<file path="src/rtl/demux_8x1_deserializer_pkg.sv">
// Shared widths and slot-ordering helper for the 1-to-8 serial deserializer.
package demux_pkg;

  localparam int unsigned WORD_W = 8;
  localparam int unsigned SLOT_W = 3;

  // Maps the received-bit count onto the assembly register bit position.
  function automatic logic [SLOT_W-1:0] slot_of(input logic [SLOT_W-1:0] cnt,
                                               input logic              lsb_first);
    return lsb_first ? cnt : SLOT_W'(WORD_W - 1) - cnt;
  endfunction

endpackage

</file>
<file path="src/rtl/demux_8x1_deserializer_demux_1x8.sv">
// Combinational 1-to-8 decoder: one-hot write enable for the selected slot.
module demux_1x8
  import demux_pkg::*;
(
  input  logic              en,
  input  logic [SLOT_W-1:0] sel,
  output logic [WORD_W-1:0] we
);

  always_comb begin
    we = '0;
    if (en) begin
      we[sel] = 1'b1;
    end
  end

endmodule

</file>
<file path="src/rtl/demux_8x1_deserializer.sv">
// Serial-to-parallel deserializer: steers valid bits into an 8-bit word and
// presents completed words through a valid/ready output register.
module demux_8x1_deserializer
  import demux_pkg::*;
#(
  parameter bit LSB_FIRST = 1'b1
) (
  input  logic              clk,
  input  logic              rst_n,
  input  logic              din,
  input  logic              din_valid,
  input  logic              clear,
  output logic [WORD_W-1:0] dout,
  output logic              dout_valid,
  input  logic              dout_ready,
  output logic [SLOT_W-1:0] slot,
  output logic              overrun
);

  logic [SLOT_W-1:0] r_cnt;
  logic [WORD_W-1:0] r_asm;
  logic [WORD_W-1:0] r_dout;
  logic              r_dout_valid;
  logic              r_overrun;

  logic              w_bit_en;
  logic [SLOT_W-1:0] w_slot;
  logic [WORD_W-1:0] w_we;
  logic [WORD_W-1:0] w_asm_next;
  logic              w_complete;
  logic              w_xfer;
  logic              w_out_free;

  assign w_slot   = slot_of(r_cnt, LSB_FIRST);
  assign w_bit_en = din_valid & ~clear;

  demux_1x8 u_demux (
    .en  (w_bit_en),
    .sel (w_slot),
    .we  (w_we)
  );

  // Completed word includes the bit arriving this cycle.
  assign w_asm_next = (r_asm & ~w_we) | ({WORD_W{din}} & w_we);
  assign w_complete = w_bit_en && (r_cnt == SLOT_W'(WORD_W - 1));
  assign w_xfer     = r_dout_valid & dout_ready;
  assign w_out_free = ~r_dout_valid | dout_ready;

  always_ff @(posedge clk) begin
    if (!rst_n) begin
      r_cnt        <= '0;
      r_asm        <= '0;
      r_dout       <= '0;
      r_dout_valid <= 1'b0;
      r_overrun    <= 1'b0;
    end else begin
      if (clear) begin
        r_cnt     <= '0;
        r_asm     <= '0;
        r_overrun <= 1'b0;
      end else if (din_valid) begin
        r_asm <= w_asm_next;
        r_cnt <= r_cnt + 1'b1;
        if (w_complete && !w_out_free) begin
          r_overrun <= 1'b1;
        end
      end

      if (w_complete && w_out_free) begin
        r_dout       <= w_asm_next;
        r_dout_valid <= 1'b1;
      end else if (w_xfer) begin
        r_dout_valid <= 1'b0;
      end
    end
  end

  assign dout       = r_dout;
  assign dout_valid = r_dout_valid;
  assign slot       = w_slot;
  assign overrun    = r_overrun;

endmodule
</file>
<file path="config.mk">
export PLATFORM = asap7
export DESIGN_NAME = demux_8x1_deserializer
export DESIGN_NICKNAME = d
export VERILOG_FILES = /design/src/rtl/demux_8x1_deserializer_pkg.sv /design/src/rtl/demux_8x1_deserializer_demux_1x8.sv /design/src/rtl/demux_8x1_deserializer.sv
export SDC_FILE = /design/constraint.sdc
export NUM_CORES = 1
export LEC_CHECK = 0
export BUFFER_PORTS_ARGS = -buffer_cell BUFx4_ASAP7_75t_R
export CAP_MARGIN = 20
export CORE_MARGIN = 1.2
export CORE_UTILIZATION = 38
export CORNER = TC
export CTS_BUF_LIST = BUFx8_ASAP7_75t_R BUFx16f_ASAP7_75t_R
export CTS_CLUSTER_SIZE = 14
export DETAILED_ROUTE_END_ITERATION = 16
export PLACE_DENSITY = 0.64
export SETUP_SLACK_MARGIN = 50.0
export SLEW_MARGIN = 10
export SYNTH_ARGS = -nofsm -noshare
export SYNTH_HDL_FRONTEND = slang
export SYNTH_SLANG_ARGS = --single-unit
</file>
<file path="constraint.sdc">
# times in ps, capacitances in fF
create_clock -name clk -period 690 [get_ports clk]
set_input_delay 138 -clock clk [delete_from_list [all_inputs] [get_ports clk]]
set_output_delay 138 -clock clk [all_outputs]
set_load 2 [all_outputs]
</file>
==> impl_metrics.yaml, run 1 <==
worst_setup_path:
  rr_worst_depth: 4
  timing.critical_path.from_type: "register"
  timing_worst_setup_path_type: "register to output port"
  crit_family: "flip-flops"
  max_stage_delay_ps: 80
  crit_path_max_fanout: 10
  setup.reg_to_reg.worst_slack_ps: 432
  timing.critical_path.to_type: "output port"
  worst_ep_required_time_ps: 552
  critical_path_arrival_ps: 184
  critical_path.n_buffers_inverters: 2
  r2r_end: "dout[2]$_SDFFE_PN0P_"
  rr_startpoint: "slot[1]$_SDFFE_PP0P_"
  worstPathCellList: "INVx1 -> BUFx4"
  cpMaxStageDelayCell: "DFFHQNx1_ASAP7_75t_R"
timing:
  skew_ps: 1.68
  achievable-frequency_mhz: 3100
  final_hold_viols: 0
  fin_setup_tns_ps: 0
  final_max_slew_viol_count: 0
  final.min_clock_period_ps: 322
  share_of_the_clock_period_used_by_the_worst_path_after_layout_pct: 46.7
  grt_setup_unrepaired: "no"
  slew-limit-headroom_pct: 78.1
  finalSetupViolCount: 0
  post-route-worst-setup-slack_ps: 368
  timing_worst_slew_pin_value_ps: 70.2
clocking:
  clk_buf_depth: 2
  cts.htree.levels: 1
  cts_resized: 0
  cts-hold-fix-buffers: 0
  clock_latency_ps: 44
  tritoncts_clock_tree: "done"
  cts.reportedPaths.clkPinSlew_ps: 15
  cts_root_buf: "BUFx8_ASAP7_75t_R"
  numCtsBuffers: 3
  total_setup_buffers_inserted_after_cts: 0
  clkSinkCount: 20
yosys:
  yosys-top-cells-area: "DFFHQNx1_ASAP7_75t_R (44%), NAND2x1_ASAP7_75t_R (11%), OA211x2_ASAP7_75t_R (8.8%), INVx1_ASAP7_75t_R (7.9%), OR3x1_ASAP7_75t_R (3.9%)"
  total_standard_cell_area_after_synthesis_um2: 13.3
  yosys.area.top_type: "DFFHQNx1_ASAP7_75t_R"
  post_synthesis_sequential_area_ratio_pct: 43.8
  ys.warnings.count: 1
  synth.most_common_cell: "INVx1_ASAP7_75t_R"
  syn_area_per_cell_um2: 0.122
  synth-seq-cells: 20
  leading_post_synthesis_cells_by_instance_count: "INVx1_ASAP7_75t_R (24), DFFHQNx1_ASAP7_75t_R (20), NAND2x1_ASAP7_75t_R (16), OA211x2_ASAP7_75t_R (10), OR3x1_ASAP7_75t_R (6)"
  synth_top_flop_cell: "DFFHQNx1_ASAP7_75t_R"
  synth_nets: 115
  ys_async_sr_fraction_pct: 0
  netlist_instances: 109
  share_of_the_synthesized_area_in_the_top_cell_type_pct: 43.8
  synth_cell_type_count: 21
job:
  maxCapViolCount: 0
final_layout:
  nets: 133
  n_antenna_cell: 0
  multi_input_comb_area_um2: 5.99
  num-fill-cells: 189
  seq_area_um2: 5.83
  synthToLayoutAreaGrowth_pct: 25.0
  final_core_util_pct: 50.3
  drive_above_1_share_pct: 36.5
die:
  starting_density_of_the_core_pct: 40.3
  fp-row-count: 21
  design.die.area_um2: 69.2
  core_area_um2: 33.1
  die_height_um: 8.32
  die_width_um: 8.32
  floorplan.io_pins: 19
status:
  status: "completed"
pwr:
  sequential_share_of_power_pct: 50.9
  static_leakage_power_uw: 0.0166
  sw_frac_of_total_pct: 18.9
  power.internal_uw: 55.8
  p_per_area_mw_per_mm2: 4140
  share_clk_of_total_power_pct: 44.1
  p_sw_uw: 13.0
  combinational_group_share_of_total_power_pct: 5.0
  worst_ir_drop_vdd_mv: 2.27
placed_design:
  buffer_ports.inserted: 18
  routabilityCongestion: 0.447
  placement.setup.worst_slack_ps: 351
  dp_hpwl_um: 162
routing:
  drt-wirelength-per-cell_um: 1.27
  totalWireLength_um: 214
  detailedRoute.firstPassIterationCount: 2
  detailedRoute.firstIterationViolations: 13
  via_per_inst: 5.52
  detailroute.via_count: 927
  final_antenna_net_count: 0
  remaining_drc_errors: 0
grt:
  pin_count_of_the_biggest_net_entering_global_routing: 15
  grt_remaining_overflow: 0
  number_of_global_route_vias_before_repair: 862
  grt_first_pass_wirelength_um: 364
  grtUsageTotal_pct: 4.14
min_path:
  hold_path_cells: 1
  holdCritPathClass: "register to register"
  hold-path-endpoint: "overrun$_SDFFE_PP0P_"
  min-delay-start: "overrun$_SDFFE_PP0P_"
-- sequential cells by signal (all words and copies together), names as in the netlist --
register    cells
dout            8
r_asm           7
slot            3
dout_valid      1
overrun         1
-- stage by stage --
| stage | hold WS (ps) | std cells | area (µm²) | total power (µW) |
|---|---|---|---|---|
| 2_1_floorplan | 51.4 | 109 | 13.3 | 38.4 |
| 3_3_place_gp | 53.0 | 164 | 15.9 | 39.6 |
| 3_5_place_dp | 53.4 | 164 | 15.9 | 39.6 |
| 4_1_cts | 53.6 | 168 | 16.6 | 69.5 |
| 5_1_grt | 55.0 | 168 | 16.6 | 70.9 |
| 6_report | 53.1 | 168 | 16.6 | 68.9 |
-- cell type report --
type,count,share of cell area [%]
clock buffer,4,4.21
inverter,24,6.31
multi-input combinational,60,36.0
sequential,20,35.1
tap,42,7.36
timing repair buffer,18,11.0
-- kinds of logic (layout without fill, tap and decap cells) --
group | after synthesis | count (layout) | synth area share (%)
buffers and inverters | 29 | 46 | 11.2
DFF | 20 | 20 | 43.8
xor gates and xnor gates | 1 | 1 | 1.20
AOI/OAI and AO/OA | 18 | 18 | 14.8
and+or+nand+nor | 41 | 41 | 29.0
-- power by group through the flow --
| stage | logic, µW | clock network (µW) | registers [µW] |
|---|---|---|---|
| finish | 3.46 | 30.4 | 35.0 |
| global route | 3.68 | 32.3 | 35.0 |
| CTS | 3.49 | 31.0 | 35.0 |
| detailed placement | 3.47 | 0 | 36.1 |
| global placement | 3.45 | 0 | 36.1 |
| floorplan | 2.47 | 0 | 35.9 |
-- cell usage in the layout, fill, tap and decap left out --
master,Yosys,layout
INVx1_ASAP7_75t_R,24,24
OR5x1_ASAP7_75t_R,4,4
BUFx4_ASAP7_75t_R,0,18
DFFHQNx1_ASAP7_75t_R,20,20
OAI21x1_ASAP7_75t_R,1,1
OA211x2_ASAP7_75t_R,10,10
AOI21x1_ASAP7_75t_R,1,1
AO21x1_ASAP7_75t_R,3,3
XNOR2x2_ASAP7_75t_R,1,1
BUFx8_ASAP7_75t_R,0,4
AND3x2_ASAP7_75t_R,4,4
OA21x2_ASAP7_75t_R,3,3
OR4x2_ASAP7_75t_R,1,1
NOR2x1_ASAP7_75t_R,1,1
OR5x2_ASAP7_75t_R,1,1
OR4x1_ASAP7_75t_R,2,2
NAND2x1_ASAP7_75t_R,16,16
AND3x1_ASAP7_75t_R,2,2
OR2x2_ASAP7_75t_R,2,2
OR3x1_ASAP7_75t_R,6,6
AND2x2_ASAP7_75t_R,2,2
-- worst max-delay path by stage --
stage	from	cells after the start	slack, ps	endpoint
after global placement	din_valid	5	355	dout[4]$_SDFFE_PN0P_
after detailed placement	din_valid	5	351	dout[2]$_SDFFE_PN0P_
after floorplan	dout_ready	5	386	dout[0]$_SDFFE_PN0P_
after CTS	slot[0]$_SDFFE_PP0P_	2	367	slot[0]
final	slot[0]$_SDFFE_PP0P_	2	368	slot[0]
after global routing	slot[0]$_SDFFE_PP0P_	2	358	slot[0]
-- metal layers --
metal | vias up | global-route usage, % | wire [µm]
M6 | 0 | 0 | 0
M1 | 392 | - | -
M5 | 0 | 2.38 | 11
M2 | 478 | 9.03 | 87
M4 | 12 | 1.69 | 18
M7 | - | 0 | 0
M3 | 45 | 7.39 | 95
(Power assumes the default switching activity.)
==> run 2: changes to the inputs <==
PLACE_DENSITY = 0.66   (was 0.64)
clock period = 270 ps   (was 690 ps; I/O delays follow)
==> impl_metrics.yaml, run 2 (synthesis results as in run 1) <==
worst_setup_path:
  timing.critical_path.from_type: "register"
  timing.critical_path.to_type: "register"
  rr_worst_depth: 5
  worst_ep_required_time_ps: 305
  critical_path_arrival_ps: 255
  timing_worst_setup_path_type: "register to register"
  crit_path_max_fanout: 5
grt:
  pin_count_of_the_biggest_net_entering_global_routing: 13
  grtUsageTotal_pct: 4.49
  grt_first_pass_wirelength_um: 401
  number_of_global_route_vias_before_repair: 991
  grt_remaining_overflow: 0
die:
  core_area_um2: 33.1
  design.die.area_um2: 69.2
  floorplan.io_pins: 19
  die_width_um: 8.32
  starting_density_of_the_core_pct: 40.3
  die_height_um: 8.32
  fp-row-count: 21
placed_design:
  routabilityCongestion: 0.452
  placement.setup.worst_slack_ps: 21.1
  dp_hpwl_um: 168
  placed_area_um2: 16.3
  placed_cells: 168
  buffer_ports.inserted: 18
timing:
  skew_ps: 1.82
  final_max_slew_viol_count: 0
  finalSetupViolCount: 0
  holdWs_ps: 41.7
  final_hold_viols: 0
  final.min_clock_period_ps: 220
  grt_setup_unrepaired: "yes"
  share_of_the_clock_period_used_by_the_worst_path_after_layout_pct: 81.6
  achievable-frequency_mhz: 4540
  slew-limit-headroom_pct: 88.4
  timing_worst_slew_pin_value_ps: 37.0
  fin_setup_tns_ps: 0
  post-route-worst-setup-slack_ps: 49.7
routing:
  wl_m3_um: 104
  detailedRoute.firstPassIterationCount: 3
  detailedRoute.firstIterationViolations: 7
  m4WireLength_um: 15
  via_per_inst: 5.38
  totalWireLength_um: 225
  detailroute.via_count: 953
  drt-wirelength-per-cell_um: 1.27
  final_antenna_net_count: 0
  m2Wirelength_um: 91
  remaining_drc_errors: 0
pwr:
  share_clk_of_total_power_pct: 40.7
  combinational_group_share_of_total_power_pct: 6.7
  worst_ir_drop_vdd_mv: 7.04
  sw_frac_of_total_pct: 21.2
  sequential_share_of_power_pct: 52.7
  power.internal_uw: 133
  p_sw_uw: 35.7
  p_per_area_mw_per_mm2: 9620
  static_leakage_power_uw: 0.0187
min_path:
  holdCritPathClass: "input pin to register"
  hold_path_cells: 2
clocking:
  cts_root_buf: "BUFx8_ASAP7_75t_R"
  cts-hold-fix-buffers: 0
  cts.htree.levels: 1
  clkSinkCount: 20
  cts.reportedPaths.clkPinSlew_ps: 16
  tritoncts_clock_tree: "done"
  clk_buf_depth: 2
  clock_latency_ps: 45
  numCtsBuffers: 3
status:
  status: "completed"
final_layout:
  final_cell_area_um2: 17.6
  nets: 142
  layout_commonest_cell: "INVx1_ASAP7_75t_R"
  n_antenna_cell: 0
  synthToLayoutAreaGrowth_pct: 31.9
  layout.cells.most_common_list: "INVx1_ASAP7_75t_R (21), DFFHQNx1_ASAP7_75t_R (20), BUFx4_ASAP7_75t_R (18), NAND2x1_ASAP7_75t_R (15), OA211x2_ASAP7_75t_R (10)"
  largest_reg_flops: 8
  num-fill-cells: 196
  stdcell_count: 177
  drive_above_1_share_pct: 43.7
job:
  maxCapViolCount: 0
-- run 2: changes by cell type in the layout (fill, tap and decap cells not counted), sizes merged --
cell,change
INV,+1
BUF,+8
-- run 2: what timing repair did --
item                       4_1_cts  5_1_grt
setup endpoints to repair       11       11
resized for setup                2        3
gates cloned                     0        0
setup buffers                    5        0
pin swaps                        1        1
-- run 2: worst paths after layout --
path / slack, ps / endpoint / startpoint
setup / recovery: 50 / dout[2]$_SDFFE_PN0P_ / slot[2]$_SDFFE_PP0P_
hold reg to reg: 54 / overrun$_SDFFE_PP0P_ / overrun$_SDFFE_PP0P_
hold / removal: 42 / dout[4]$_SDFFE_PN0P_ / rst_n
setup reg to reg: 50 / dout[2]$_SDFFE_PN0P_ / slot[2]$_SDFFE_PP0P_
-- run 2: power groups by stage --
stage	clock [µW]	combinational [µW]	sequential, µW
6_report	68.7	11.3	88.9
5_1_grt	73.4	11.9	88.7
4_1_cts	69.4	10.9	88.9
3_5_place_dp	0	10.2	91.8
3_3_place_gp	0	10.2	91.8
2_1_floorplan	0	6.30	91.8
-- run 2: layout make-up --
cell class,count,area [µm²],area share [%]
well taps,42,1.22,6.98
flip-flops and latches,20,5.83,33.2
repair buffers,27,2.74,15.6
inverters,24,1.11,6.31
multi-input cells,60,6.05,34.5
clock inverters,1,0.0729,0.415
clock buffers,3,0.525,2.99
-- run 2: routing by layer --
metal  GRT usage [%]  share of wire (%)  vias to the layer above
M1                 -                  -                      410
M2              9.48                 40                      487
M3              8.50                 46                       41
M4              1.75                6.7                       15
M5              2.38                5.8                        0
M6                 0                  0                        0
M7                 0                  0                        -
-- run 2: critical path, cell delays in order, from the launching register on --
cell	delay, ps
DFFHQNx1_ASAP7_75t_R	53
OR2x2_ASAP7_75t_R	31
OR5x2_ASAP7_75t_R	57
BUFx3_ASAP7_75t_R	27
NAND2x1_ASAP7_75t_R	12
AND3x2_ASAP7_75t_R	28
-- run 2: metrics by stage --
stage | power [µW] | util [%]
floorplan | 98.1 | -
global placement | 102 | 49.3
detailed placement | 102 | 49.3
CTS | 169 | 52.8
global route | 174 | 53.1
finish | 169 | 53.1
==> run 3: changes to the inputs <==
PLACE_DENSITY = 0.64   (was 0.66)
clock period = 212 ps   (was 270 ps; I/O delays follow)
==> impl_metrics.yaml, run 3 (synthesis results as in run 1) <==
worst_setup_path:
  rr_worst_depth: 5
  worst_ep_required_time_ps: 245
  timing.critical_path.from_type: "register"
  setup.reg_to_reg.worst_slack_ps: -0.9
  rr_startpoint: "slot[1]$_SDFFE_PP0P_"
  crit_path_max_fanout: 7
  critical_path_arrival_ps: 246
  r2r_end: "dout[2]$_SDFFE_PN0P_"
  setup.worst_path.end: "dout[2]$_SDFFE_PN0P_"
  timing.critical_path.to_type: "register"
  critical_path.startpoint: "slot[1]$_SDFFE_PP0P_"
  timing_worst_setup_path_type: "register to register"
grt:
  grt_remaining_overflow: 0
  number_of_global_route_vias_before_repair: 1008
  grt_first_pass_wirelength_um: 412
  pin_count_of_the_biggest_net_entering_global_routing: 12
  grtUsageTotal_pct: 4.60
pwr:
  p_sw_uw: 43.7
  static_leakage_power_uw: 0.0256
  p_per_area_mw_per_mm2: 11200
  sw_frac_of_total_pct: 19.0
  post-layout-total-power_uw: 230
  share_clk_of_total_power_pct: 42.8
  power.internal_uw: 187
  combinational_group_share_of_total_power_pct: 7.9
  sequential_share_of_power_pct: 49.3
  worst_ir_drop_vdd_mv: 8.42
clocking:
  clock_latency_ps: 44
  tritoncts_clock_tree: "done"
  cts.reportedPaths.clkPinSlew_ps: 15
  numCtsBuffers: 3
  clkSinkCount: 20
  clk_buf_depth: 2
  cts_root_buf: "BUFx8_ASAP7_75t_R"
  cts-hold-fix-buffers: 0
  cts.htree.levels: 1
routing:
  final_antenna_net_count: 0
  detailedRoute.firstPassIterationCount: 2
  detailroute.via_count: 1023
  remaining_drc_errors: 0
  totalWireLength_um: 251
  drt-wirelength-per-cell_um: 1.25
  via_per_inst: 5.09
  detailedRoute.firstIterationViolations: 4
final_layout:
  synthToLayoutAreaGrowth_pct: 53.9
  layout_commonest_cell: "BUFx3_ASAP7_75t_R"
  final_cell_area_um2: 20.5
  final_core_util_pct: 61.9
  num-fill-cells: 190
  n_antenna_cell: 0
  nets: 166
  largest_reg_flops: 8
  stdcell_count: 201
  drive_above_1_share_pct: 53.5
  layout.cells.most_common_list: "BUFx3_ASAP7_75t_R (25), INVx1_ASAP7_75t_R (20), DFFHQNx1_ASAP7_75t_R (20), NAND2x1_ASAP7_75t_R (14), BUFx6f_ASAP7_75t_R (12)"
placed_design:
  dp_hpwl_um: 172
  routabilityCongestion: 0.451
  buffer_ports.inserted: 18
  placed_area_um2: 17.1
  placed_cells: 176
die:
  starting_density_of_the_core_pct: 40.3
  fp-row-count: 21
  die_height_um: 8.32
  floorplan.io_pins: 19
  design.die.area_um2: 69.2
  die_width_um: 8.32
  core_area_um2: 33.1
timing:
  final_max_slew_viol_count: 0
  grt_setup_unrepaired: "yes"
  share_of_the_clock_period_used_by_the_worst_path_after_layout_pct: 100
  slew-limit-headroom_pct: 87.2
  final.min_clock_period_ps: 213
  timing_worst_slew_pin_value_ps: 41.0
  finalSetupViolCount: 4
  post-route-worst-setup-slack_ps: -0.905
  holdWs_ps: 30.6
  achievable-frequency_mhz: 4700
  skew_ps: 1.79
  final_hold_viols: 0
status:
  violations: "negative setup slack"
  status: "complete, but fails checks"
job:
  maxCapViolCount: 0
min_path:
  holdCritPathClass: "input pin to register"
==> run 3: cell count changes in the layout (fill, tap and decap cells not counted) <==
cell / change
BUFx6f_ASAP7_75t_R: +10
NAND2x1_ASAP7_75t_R: -1
NAND2x2_ASAP7_75t_R: +1
INVx2_ASAP7_75t_R: +1
BUFx4_ASAP7_75t_R: -13
INVx3_ASAP7_75t_R: -1
INVx1_ASAP7_75t_R: -1
BUFx4f_ASAP7_75t_R: +9
BUFx3_ASAP7_75t_R: +18
BUFx8_ASAP7_75t_R: +1
==> run 3: layout make-up <==
cell class	count	area [µm²]	share of cell area [%]
multi-input cells	60	6.11	29.8
inverters	24	1.12	5.48
flip-flops and latches	20	5.83	28.5
repair buffers	51	5.50	26.8
clock buffers	4	0.700	3.42
well taps	42	1.22	5.98
==> run 3: through the flow <==
step | TNS, ps | setup WS [ps]
after floorplan | -249 | -36.8
after global placement | -64.2 | -9.51
after detailed placement | -72.1 | -11.3
after CTS | -1.32 | -0.766
after global routing | -52.8 | -7.93
final | -2.62 | -0.905
==> run 3: how the worst min path moves through the flow <==
stage / startpoint / end / depth (start not counted)
after CTS: din_valid / slot[0]$_SDFFE_PP0P_ / 2
after global placement: overrun$_SDFFE_PP0P_ / overrun$_SDFFE_PP0P_ / 1
after detailed placement: overrun$_SDFFE_PP0P_ / overrun$_SDFFE_PP0P_ / 1
after floorplan: overrun$_SDFFE_PP0P_ / overrun$_SDFFE_PP0P_ / 1
final: din_valid / slot[0]$_SDFFE_PP0P_ / 2
after global routing: din_valid / slot[0]$_SDFFE_PP0P_ / 2
==> run 3: power groups by stage <==
stage,clock network [µW],logic [µW],registers [µW]
2_1_floorplan,0,8.69,117
3_3_place_gp,0,14.1,117
3_5_place_dp,0,14.2,117
4_1_cts,99.9,17.0,114
5_1_grt,102,19.1,113
6_report,98.4,18.3,114
==> run 3: routing by layer <==
layer / share of wire (%) / vias to the layer above / routed length, µm / global-route usage, %
M6: 0 / 0 / 0 / 0
M7: 0 / - / 0 / 0
M4: 5.6 / 13 / 14 / 0.907
M5: 5.6 / 0 / 14 / 2.45
M2: 39 / 516 / 98 / 9.22
M3: 49 / 36 / 123 / 9.80
M1: - / 458 / - / -
==> run 3: critical path: stages, from the launching register on <==
cell and delay [ps]:
DFFHQNx1_ASAP7_75t_R 52, OR2x2_ASAP7_75t_R 30, OR5x2_ASAP7_75t_R 52, BUFx6f_ASAP7_75t_R 25
NAND2x1_ASAP7_75t_R 12, AND3x2_ASAP7_75t_R 28
==> run 3: repair_timing <==
| item | 4_1_cts | 5_1_grt |
|---|---|---|
| gates resized for setup | 29 | 4 |
| gates cloned | 1 | 0 |
| pin swaps | 20 | 9 |
| endpoints found under the setup margin | 32 | 32 |
| setup buffers | 15 | 5 |
